File: config.mk
export PLATFORM = ihp-sg13g2
export DESIGN_NAME = target_hit_detect_flat
export DESIGN_NICKNAME = d
export VERILOG_FILES = /design/src/rtl/target_hit_detect_pkg.sv /design/src/rtl/target_hit_detect_if.sv /design/src/rtl/target_lfsr.sv /design/src/rtl/target_hit_detect.sv /design/src/flat_wrapper.sv
export SDC_FILE = /design/constraint.sdc
export NUM_CORES = 1
export LEC_CHECK = 0
export BUFFER_PORTS_ARGS = -buffer_cell sg13g2_buf_2
export CORE_MARGIN = 20
export CORE_UTILIZATION = 40
export CTS_BUF_LIST = sg13g2_buf_16
export DETAILED_ROUTE_END_ITERATION = 6
export PLACE_DENSITY = 0.66
export RECOVER_POWER = 25
export SYNTH_ARGS = -nofsm -noshare
export SYNTH_HDL_FRONTEND = slang
export SYNTH_SLANG_ARGS = --single-unit
File: constraint.sdc
create_clock -name clk -period 2.3 [get_ports clk]
set_input_delay 0.23 -clock clk [delete_from_list [all_inputs] [get_ports clk]]
set_output_delay 0.23 -clock clk [all_outputs]
set_load 0.005 [all_outputs]
File: src/rtl/target_hit_detect_pkg.sv
// Shared definitions for the target overlay: FSM encoding, screen geometry,
// pixel-bus struct and an interval-overlap helper.
package target_hit_detect_pkg;

  localparam logic [1:0] ST_MOVE    = 2'b00;
  localparam logic [1:0] ST_FLASH   = 2'b01;
  localparam logic [1:0] ST_RESPAWN = 2'b10;

  localparam int SCREEN_W_PX = 800;
  localparam int SCREEN_H_PX = 600;

  localparam logic [11:0] PROJ_COLOR = 12'hf00;

  typedef struct packed {
    logic [10:0] hcount;
    logic [10:0] vcount;
    logic        h_sync;
    logic        v_sync;
    logic        h_blank;
    logic        v_blank;
    logic [11:0] rgb;
  } vid_t;

  // Closed intervals [a_lo,a_hi] and [b_lo,b_hi] share at least one point.
  function automatic logic span_overlap(input logic [12:0] a_lo, input logic [12:0] a_hi,
                                        input logic [12:0] b_lo, input logic [12:0] b_hi);
    return (a_hi >= b_lo) && (a_lo <= b_hi);
  endfunction

endpackage

File: src/rtl/target_hit_detect_if.sv
// Pixel/timing bus between stages of the VGA overlay chain.
// The master drives the bundle, the slave consumes it; no handshake.
interface target_hit_detect_if;
  import target_hit_detect_pkg::*;

  vid_t dat;

  modport master (output dat);
  modport slave  (input  dat);
endinterface

File: src/rtl/target_lfsr.sv
// 8-bit Fibonacci LFSR (taps 8,6,5,4), seed 8'h5A, advances when step is high.
// Output is the registered value; no backpressure.
module target_lfsr (
  input  logic       clk,
  input  logic       rst_n,
  input  logic       step,
  output logic [7:0] lfsr
);

  logic [7:0] lfsr_q, lfsr_d;

  always_comb begin
    lfsr_d = lfsr_q;
    if (step) lfsr_d = {lfsr_q[6:0], lfsr_q[7] ^ lfsr_q[5] ^ lfsr_q[4] ^ lfsr_q[3]};
  end

  always_ff @(posedge clk) begin
    if (!rst_n) lfsr_q <= 8'h5A;
    else        lfsr_q <= lfsr_d;
  end

  assign lfsr = lfsr_q;

endmodule

File: src/rtl/target_hit_detect.sv
// Bouncing target overlay with once-per-frame projectile hit test; pixel and timing pass with 1-clock latency,
// free-running stream with no backpressure. Define TARGET_LFSR_EN to randomise the respawn x.
module target_hit_detect
  import target_hit_detect_pkg::*;
#(
  parameter int          SCREEN_W       = SCREEN_W_PX,
  parameter int          TARGET_W       = 32,
  parameter int          TARGET_H       = 16,
  parameter int          TARGET_Y       = 40,
  parameter int          TARGET_START_X = 384,
  parameter int          SPEED          = 2,
  parameter int          FLASH_FRAMES   = 30,
  parameter logic [11:0] TARGET_COLOR   = 12'h0f0,
  parameter logic [11:0] FLASH_COLOR    = 12'hfff
) (
  input  logic                clk,
  input  logic                rst_n,
  target_hit_detect_if.slave  vid_in,
  target_hit_detect_if.master vid_out,
  input  logic                bullet_active,
  input  logic [11:0]         bullet_x,
  input  logic [11:0]         bullet_y,
  output logic                hit,
  output logic [7:0]          score,
  output logic [11:0]         target_x
);

  localparam int          FCW       = $clog2(FLASH_FRAMES + 1);
  localparam logic [12:0] X_SPAN    = 13'(TARGET_W - 1);
  localparam logic [12:0] Y_TOP     = 13'(TARGET_Y);
  localparam logic [12:0] Y_BOT     = 13'(TARGET_Y + TARGET_H - 1);
  localparam logic [12:0] EDGE_PAD  = 13'(TARGET_W + SPEED);
  localparam logic [12:0] SCREEN_R  = 13'(SCREEN_W);

  logic [1:0]     state_q, state_d;
  logic           dir_left_q, dir_left_d;
  logic [11:0]    tx_q, tx_d;
  logic [FCW-1:0] flash_cnt_q, flash_cnt_d;
  logic [7:0]     score_q, score_d;
  logic           hit_q, hit_d;
  vid_t           vid_q, vid_d;

  logic        tick, overlap, in_box;
  logic [12:0] tx_w, bx_w, by_w, h_w, v_w;
  logic [11:0] respawn_x;

  assign tick = (vid_in.dat.hcount == 11'd0) && (vid_in.dat.vcount == 11'd0);
  assign tx_w = {1'b0, tx_q};
  assign bx_w = {1'b0, bullet_x};
  assign by_w = {1'b0, bullet_y};
  assign h_w  = {2'b0, vid_in.dat.hcount};
  assign v_w  = {2'b0, vid_in.dat.vcount};

  // 13-bit arithmetic so bullet_x+3 and tx+W-1 never wrap.
  assign overlap = span_overlap(bx_w, bx_w + 13'd3, tx_w, tx_w + X_SPAN) &&
                   span_overlap(by_w, by_w + 13'd3, Y_TOP, Y_BOT);
  assign in_box  = span_overlap(h_w, h_w, tx_w, tx_w + X_SPAN) &&
                   span_overlap(v_w, v_w, Y_TOP, Y_BOT);

`ifdef TARGET_LFSR_EN
  logic [7:0] lfsr_val;

  target_lfsr u_lfsr (
    .clk   (clk),
    .rst_n (rst_n),
    .step  (tick),
    .lfsr  (lfsr_val)
  );

  assign respawn_x = {4'b0, lfsr_val} + 12'd100;
`else
  assign respawn_x = 12'(TARGET_START_X);
`endif

  always_comb begin
    state_d     = state_q;
    dir_left_d  = dir_left_q;
    tx_d        = tx_q;
    flash_cnt_d = flash_cnt_q;
    score_d     = score_q;
    hit_d       = 1'b0;
    if (tick) begin
      case (state_q)
        ST_MOVE: begin
          // A hit freezes the target where it was struck.
          if (bullet_active && overlap) begin
            hit_d       = 1'b1;
            score_d     = (score_q == 8'hff) ? score_q : score_q + 8'd1;
            flash_cnt_d = FCW'(FLASH_FRAMES - 1);
            state_d     = ST_FLASH;
          end else if (!dir_left_q) begin
            if (tx_w + EDGE_PAD >= SCREEN_R) begin
              tx_d       = 12'(SCREEN_W - TARGET_W);
              dir_left_d = 1'b1;
            end else begin
              tx_d = tx_q + 12'(SPEED);
            end
          end else begin
            if (tx_q < 12'(SPEED)) begin
              tx_d       = 12'd0;
              dir_left_d = 1'b0;
            end else begin
              tx_d = tx_q - 12'(SPEED);
            end
          end
        end
        ST_FLASH: begin
          if (flash_cnt_q == '0) state_d = ST_RESPAWN;
          else                   flash_cnt_d = flash_cnt_q - 1'b1;
        end
        ST_RESPAWN: begin
          tx_d       = respawn_x;
          dir_left_d = ~dir_left_q;
          state_d    = ST_MOVE;
        end
        default: state_d = ST_MOVE;
      endcase
    end
  end

  always_comb begin
    vid_d = vid_in.dat;
    if (!vid_in.dat.h_blank && !vid_in.dat.v_blank && in_box) begin
      if (state_q == ST_MOVE)       vid_d.rgb = TARGET_COLOR;
      else if (state_q == ST_FLASH) vid_d.rgb = FLASH_COLOR;
    end
  end

  always_ff @(posedge clk) begin
    if (!rst_n) begin
      state_q     <= ST_MOVE;
      dir_left_q  <= 1'b0;
      tx_q        <= 12'(TARGET_START_X);
      flash_cnt_q <= '0;
      score_q     <= 8'd0;
      hit_q       <= 1'b0;
      vid_q       <= '0;
    end else begin
      state_q     <= state_d;
      dir_left_q  <= dir_left_d;
      tx_q        <= tx_d;
      flash_cnt_q <= flash_cnt_d;
      score_q     <= score_d;
      hit_q       <= hit_d;
      vid_q       <= vid_d;
    end
  end

  assign vid_out.dat = vid_q;
  assign hit         = hit_q;
  assign score       = score_q;
  assign target_x    = tx_q;

endmodule

File: src/flat_wrapper.sv
// flat-port wrapper written by rule: the top's interface ports become plain ports
module target_hit_detect_flat import target_hit_detect_pkg::*;
#(
  parameter int          SCREEN_W       = SCREEN_W_PX,
  parameter int          TARGET_W       = 32,
  parameter int          TARGET_H       = 16,
  parameter int          TARGET_Y       = 40,
  parameter int          TARGET_START_X = 384,
  parameter int          SPEED          = 2,
  parameter int          FLASH_FRAMES   = 30,
  parameter logic [11:0] TARGET_COLOR   = 12'h0f0,
  parameter logic [11:0] FLASH_COLOR    = 12'hfff
)
  (clk, rst_n, bullet_active, bullet_x, bullet_y, hit, score, target_x, vid_in_dat, vid_out_dat);
  target_hit_detect_if vid_in_i ();
  target_hit_detect_if vid_out_i ();
  input  logic clk;
  input  logic rst_n;
  input  logic bullet_active;
  input  logic [11:0] bullet_x;
  input  logic [11:0] bullet_y;
  output logic hit;
  output logic [7:0] score;
  output logic [11:0] target_x;
  input wire logic [$bits(vid_in_i.dat)-1:0] vid_in_dat;
  output wire logic [$bits(vid_out_i.dat)-1:0] vid_out_dat;
  assign vid_in_i.dat = vid_in_dat;
  assign vid_out_dat = vid_out_i.dat;
  target_hit_detect #(.SCREEN_W(SCREEN_W), .TARGET_W(TARGET_W), .TARGET_H(TARGET_H), .TARGET_Y(TARGET_Y), .TARGET_START_X(TARGET_START_X), .SPEED(SPEED), .FLASH_FRAMES(FLASH_FRAMES), .TARGET_COLOR(TARGET_COLOR), .FLASH_COLOR(FLASH_COLOR)) u_core (.clk(clk), .rst_n(rst_n), .vid_in(vid_in_i), .vid_out(vid_out_i), .bullet_active(bullet_active), .bullet_x(bullet_x), .bullet_y(bullet_y), .hit(hit), .score(score), .target_x(target_x));
endmodule
==> results of run 1 <==
## worst paths after layout
kind	start	end	cells past startpoint
max	u_core.target_x[3]	u_core.score[6]	13
max reg2reg	u_core.target_x[3]	u_core.score[6]	13
min reg2reg	u_core.flash_cnt_q[4]	u_core.flash_cnt_q[4]	2
min	vid_in_dat[18]	u_core.vid_out.dat[18]	2
## where the power goes
part	internal, mW	switching (mW)	total, mW
clock	1.08	0.431	1.51
combinational	0.101	0.125	0.227
sequential	1.58	0.00680	1.59
total	2.77	0.563	3.33
## kinds of logic (layout without fill, tap and decap cells)
| logic type | count (synthesis) | in the layout | synth area share (%) |
|---|---|---|---|
| compound gates | 131 | 131 | 15.8 |
| xor+xnor | 11 | 11 | 1.88 |
| buf+inv | 84 | 250 | 7.75 |
| flops | 66 | 66 | 38.1 |
| mux | 21 | 21 | 4.72 |
| other cells | 2 | 67 | 0.171 |
| simple gates | 291 | 291 | 31.6 |
## metal layers
| metal | part of all wire [%] | GRT usage [%] | up-vias |
|---|---|---|---|
| Metal5 | 0 | 0 | - |
| Metal4 | 3.3 | 0.289 | 0 |
| Metal2 | 53 | 20.8 | 2158 |
| Metal3 | 43 | 11.9 | 125 |
| Metal1 | - | - | 2539 |
## cell usage in the layout, fill, tap and decap left out, types with 39 or more instances in the layout
cell,instances
a21oi_1,40
and2_1,43
buf_1,71
buf_2,112
dfrbpq_1,66
inv_1,48
nand2_1,39
nor2_1,66
o21ai_1,51
tiehi,66
## repair_timing
item,in CTS,in global routing
hold buffers,0,0
resized for setup,0,0
setup buffers,0,3
setup endpoints to repair,0,7
## worst max-delay path: stages (launching register included)
cell	delay (ns)
dfrbpq_1	0.26
nor4_2	0.11
buf_1	0.14
nor2_1	0.19
nor2_1	0.09
or3_1	0.16
a21o_1	0.13
o21ai_1	0.16
nor2b_2	0.21
nand3_1	0.10
buf_2	0.15
buf_1	0.11
or3_1	0.15
a21oi_1	0.08
## cell type report
class / instances / area share, %
Timing Repair Buffer: 185 / 14.3
Inverter: 34 / 1.70
Tie cell: 67 / 4.46
Multi-Input combinational cell: 454 / 42.1
Sequential cell: 66 / 29.7
Clock buffer: 17 / 7.07
Clock inverter: 14 / 0.699
## stage by stage
step	setup slack [ns]	util, %	std cells	hold slack (ns)	power (mW)
3_3_place_gp	0.125	49.4	803	0.317	1.82
3_5_place_dp	0.0703	49.4	803	0.319	1.83
4_1_cts	0.160	53.6	834	0.140	3.36
6_report	0.137	53.6	837	0.168	3.33
5_1_grt	-0.0237	53.6	837	0.137	3.43
2_1_floorplan	0.348	-	671	0.297	1.73
## flip-flops by register name, indices dropped and copies added, names as in the netlist
name                flops
u_core.state_q          2
u_core.vid_out.dat     38
u_core.target_x        11
u_core.score            8
u_core.dir_left_q       1
u_core.hit              1
u_core.flash_cnt_q      5
==> results.cfg, run 1 <==
[cells_and_area]
multi_input_area_um2 = 4590
fillers = 1217
design_area_um2 = 10900
antennaDiodeCount = 0
drive_gt1_share_pct = 16.8
seq_area_um2 = 3230
syn2layout_area_growth_pct = 28.3
nNetsFinal = 890

[logic_synthesis]
yosysTopAreaCell = dfrbpq_1
yosysTopAreaCellShare_pct = 38.1
syn_area_per_cell_um2 = 14.0
yosysWarnings = 1
yosysSeqAreaShare_pct = 38.1
synth.top_cells.by_area = dfrbpq_1, nor2_1, o21ai_1, and2_1, a21oi_1
synth-main-ff-cell = dfrbpq_1
synth_cells = 606
yosys_register_bits = 66
synthTopCellsByCount = dfrbpq_1, nor2_1, o21ai_1
netlist_area_um2 = 8500
synth.distinct_cells = 38

[cts]
insertion_delay_ns = 0.21
clock-sinks = 66
clk_pin_slew_ns = 0.02
cts.htree.levels = 4
cts_buffer_depth = 2
cts_tree = built
cts_root_buffer = buf_16
cts_made_buffers = 17

[detailed_routing]
via_count = 4822
wl_metal4_um = 683
totalWireLength_um = 20600
drt_iter0_markers = 274
viasPerCell = 5.76
wl_metal3_um = 8890
drc = 0
ant_nets = 0
firstDrtPassIters = 4
wl_per_cell_um = 24.6
wirelength_metal2_um = 11000

[grt]
grt_first_pass_wirelength_um = 31900
antenna_found_initial = 0
grt_pass1_vias = 4849
grt_usage_pct = 7.98
grt_overflow = 0
grt_max_degree = 17

[status]
violations = fanout limit
status = complete, but fails checks

[hold_path]
holdCritPathClass = input port to register

[floorplanning]
io_pins = 124
die_x_um = 186
nWellTaps = 0
coreArea_um2 = 20300
start_util_pct = 41.8
num_rows = 37
dieArea_um2 = 34500
die_h_um = 186

[power_and_ir_drop]
leakagePower_nw = 640
power_density_nw_per_um2 = 306
vdd_ir_drop_max_mv = 11.7

[flow_run]
maxCapViolCount = 0

[setup_path]
crit_path_max_fanout = 8
cp.required_ns = 2.38
crit_arrival_ns = 2.24
end_kind = register
critPathKind = register to register
rrSetupSlack_ns = 0.14
worst_setup_path_start_kind = register

[sta]
setup_viol = 0
slew-limit-headroom_pct = 81.3
finalHoldViolations = 0
fin_skew_ns = 0.0142
fmax_mhz = 462
drv_fanout = 1
timing.final.crit_share_pct = 94.0
drv_slew = 0
worstMarginPinSlew_ns = 0.468
fin_crit_ns = 2.16
tns_ns = 0

[placed_design]
place_hpwl_um = 16800
place.gp.congestion = 0.532
place_area_um2 = 10100
io_buffers = 122
(Power assumes the default switching activity.)
==> inputs of run 2 (changes only) <==
BUFFER_PORTS_ARGS = not set   (was -buffer_cell sg13g2_buf_2)
DONT_BUFFER_PORTS = 1   (was not set)
PLACE_DENSITY = 0.59   (was 0.66)
==> results.cfg, run 2 (synthesis gave the netlist of run 1 again) <==
[grt]
grt.busiest_layer = Metal2
use_metal2_pct = 19.7
grt_pass1_vias = 4350
grt_overflow = 0
grt_max_degree = 44
grt_first_pass_wirelength_um = 30900
use_metal3_pct = 12.8
antenna_found_initial = 0
grt_use_metal4_pct = 0.144
grt_usage_pct = 7.98

[setup_path]
crit_start = u_core.target_x[1]
rrSetupSlack_ns = 0.18
r2r_end = u_core.vid_out.dat[11]
end_kind = register
rr_worst_depth = 12
critPathKind = register to register
crit_arrival_ns = 2.21
r2r_start = u_core.target_x[1]
crit_path_max_fanout = 8
critPathCapture = u_core.vid_out.dat[11]
worst_setup_path_start_kind = register
cp.required_ns = 2.39

[placed_design]
place_hpwl_um = 16600
io_buffers = 0
place.gp.congestion = 0.561
place_ws_ns = 0.0776
place_area_um2 = 8890

[hold_path]
hold_depth = 1
holdCritPathClass = input port to register

[detailed_routing]
viasPerCell = 6.42
via_count = 4538
firstDrtPassIters = 4
wirelength_metal2_um = 10400
drt_iter0_markers = 355
wl_metal3_um = 9310
totalWireLength_um = 20400
ant_nets = 0
wl_per_cell_um = 28.9
drc = 0
wl_metal4_um = 733

[power_and_ir_drop]
vdd_ir_drop_max_mv = 9.81
leakagePower_nw = 707
power_mw = 3.25
power_density_nw_per_um2 = 333

[floorplanning]
die_h_um = 186
nWellTaps = 0
io_pins = 124
coreArea_um2 = 20300
start_util_pct = 41.8
num_rows = 37
die_x_um = 186
dieArea_um2 = 34500

[flow_run]
maxCapViolCount = 0

[sta]
worstMarginPinSlew_ns = 0.359
slew-limit-headroom_pct = 85.7
fin_skew_ns = 0.00811
drv_slew = 0
fmax_mhz = 472
tns_ns = 0
fin_ws_ns = 0.180
grt_setup_unrepaired = no
fin_crit_ns = 2.12
setup_viol = 0
timing.final.crit_share_pct = 92.2
finalHoldViolations = 0
drv_fanout = 1

[cts]
cts_buffer_depth = 2
insertion_delay_ns = 0.21
holdBufCountCts = 0
clk_pin_slew_ns = 0.02
cts_root_buffer = buf_16
clock-sinks = 66
cts.htree.levels = 4
cts_made_buffers = 17
cts_tree = built

[cells_and_area]
largest_reg_flops = 38
fillers = 1209
syn2layout_area_growth_pct = 15.0
design_area_um2 = 9770
antennaDiodeCount = 0
final_core_util_pct = 48.0
final_cell_mix = nor2_1, tiehi, dfrbpq_1, o21ai_1, buf_1
nNetsFinal = 760
drive_gt1_share_pct = 4.81

[status]
violations = fanout limit
status = complete, but fails checks
[run 2: cell count changes in the layout (fill, tap and decap cells not counted), sizes merged]
cell | previous run | this run
buf | 202 | 72
[run 2: where the power goes]
group	internal, mW	total, mW	switching, mW
sequential	1.58	1.60	0.0135
clock	1.08	1.52	0.432
combinational	0.0572	0.139	0.0818
total	2.72	3.25	0.527
[run 2: critical path, stage by stage, from the launching register on]
cell and delay (ns):
dfrbpq_1 0.22, buf_1 0.21, nand2b_1 0.14, a221oi_1 0.20, nor4_1 0.10, nor4_2 0.22, nand2b_1 0.10, a21oi_1 0.11
nand3_1 0.10, a22oi_1 0.10, o21ai_1 0.21, buf_4 0.17, mux2_1 0.14
[run 2: what timing repair did]
item	4_1_cts	5_1_grt
setup buffers	0	1
gates resized for setup	0	4
endpoints found under the setup margin	0	15
[run 2: final cells by class]
class / instances / area, µm² / area share (%)
inverters: 34 / 185 / 1.89
clock buffers: 17 / 771 / 7.89
clock inverters: 14 / 76.2 / 0.780
multi-input cells: 454 / 4600 / 47.1
flip-flops and latches: 66 / 3240 / 33.1
tie cells: 67 / 486 / 4.98
repair buffers: 55 / 412 / 4.22
[run 2: how the worst min path moves through the flow]
stage | start | endpoint | slack, ns
after floorplan | u_core.flash_cnt_q[4] | u_core.flash_cnt_q[4] | 0.30
after global placement | vid_in_dat[25] | u_core.vid_out.dat[25] | 0.32
after detailed placement | vid_in_dat[17] | u_core.vid_out.dat[17] | 0.32
after CTS | vid_in_dat[34] | u_core.vid_out.dat[34] | 0.08
after global routing | vid_in_dat[13] | u_core.vid_out.dat[13] | 0.07
final | vid_in_dat[17] | u_core.vid_out.dat[17] | 0.10
[run 2: stage by stage]
step,hold WS [ns],std cells
after detailed placement,0.318,675
after global routing,0.0691,707
after global placement,0.318,675
after floorplan,0.297,671
final,0.100,707
after CTS,0.0761,706
[run 2: layer usage]
metal,share of wire [%],vias to the layer above
Metal5,0,-
Metal4,3.6,0
Metal3,46,134
Metal2,51,2130
Metal1,-,2274
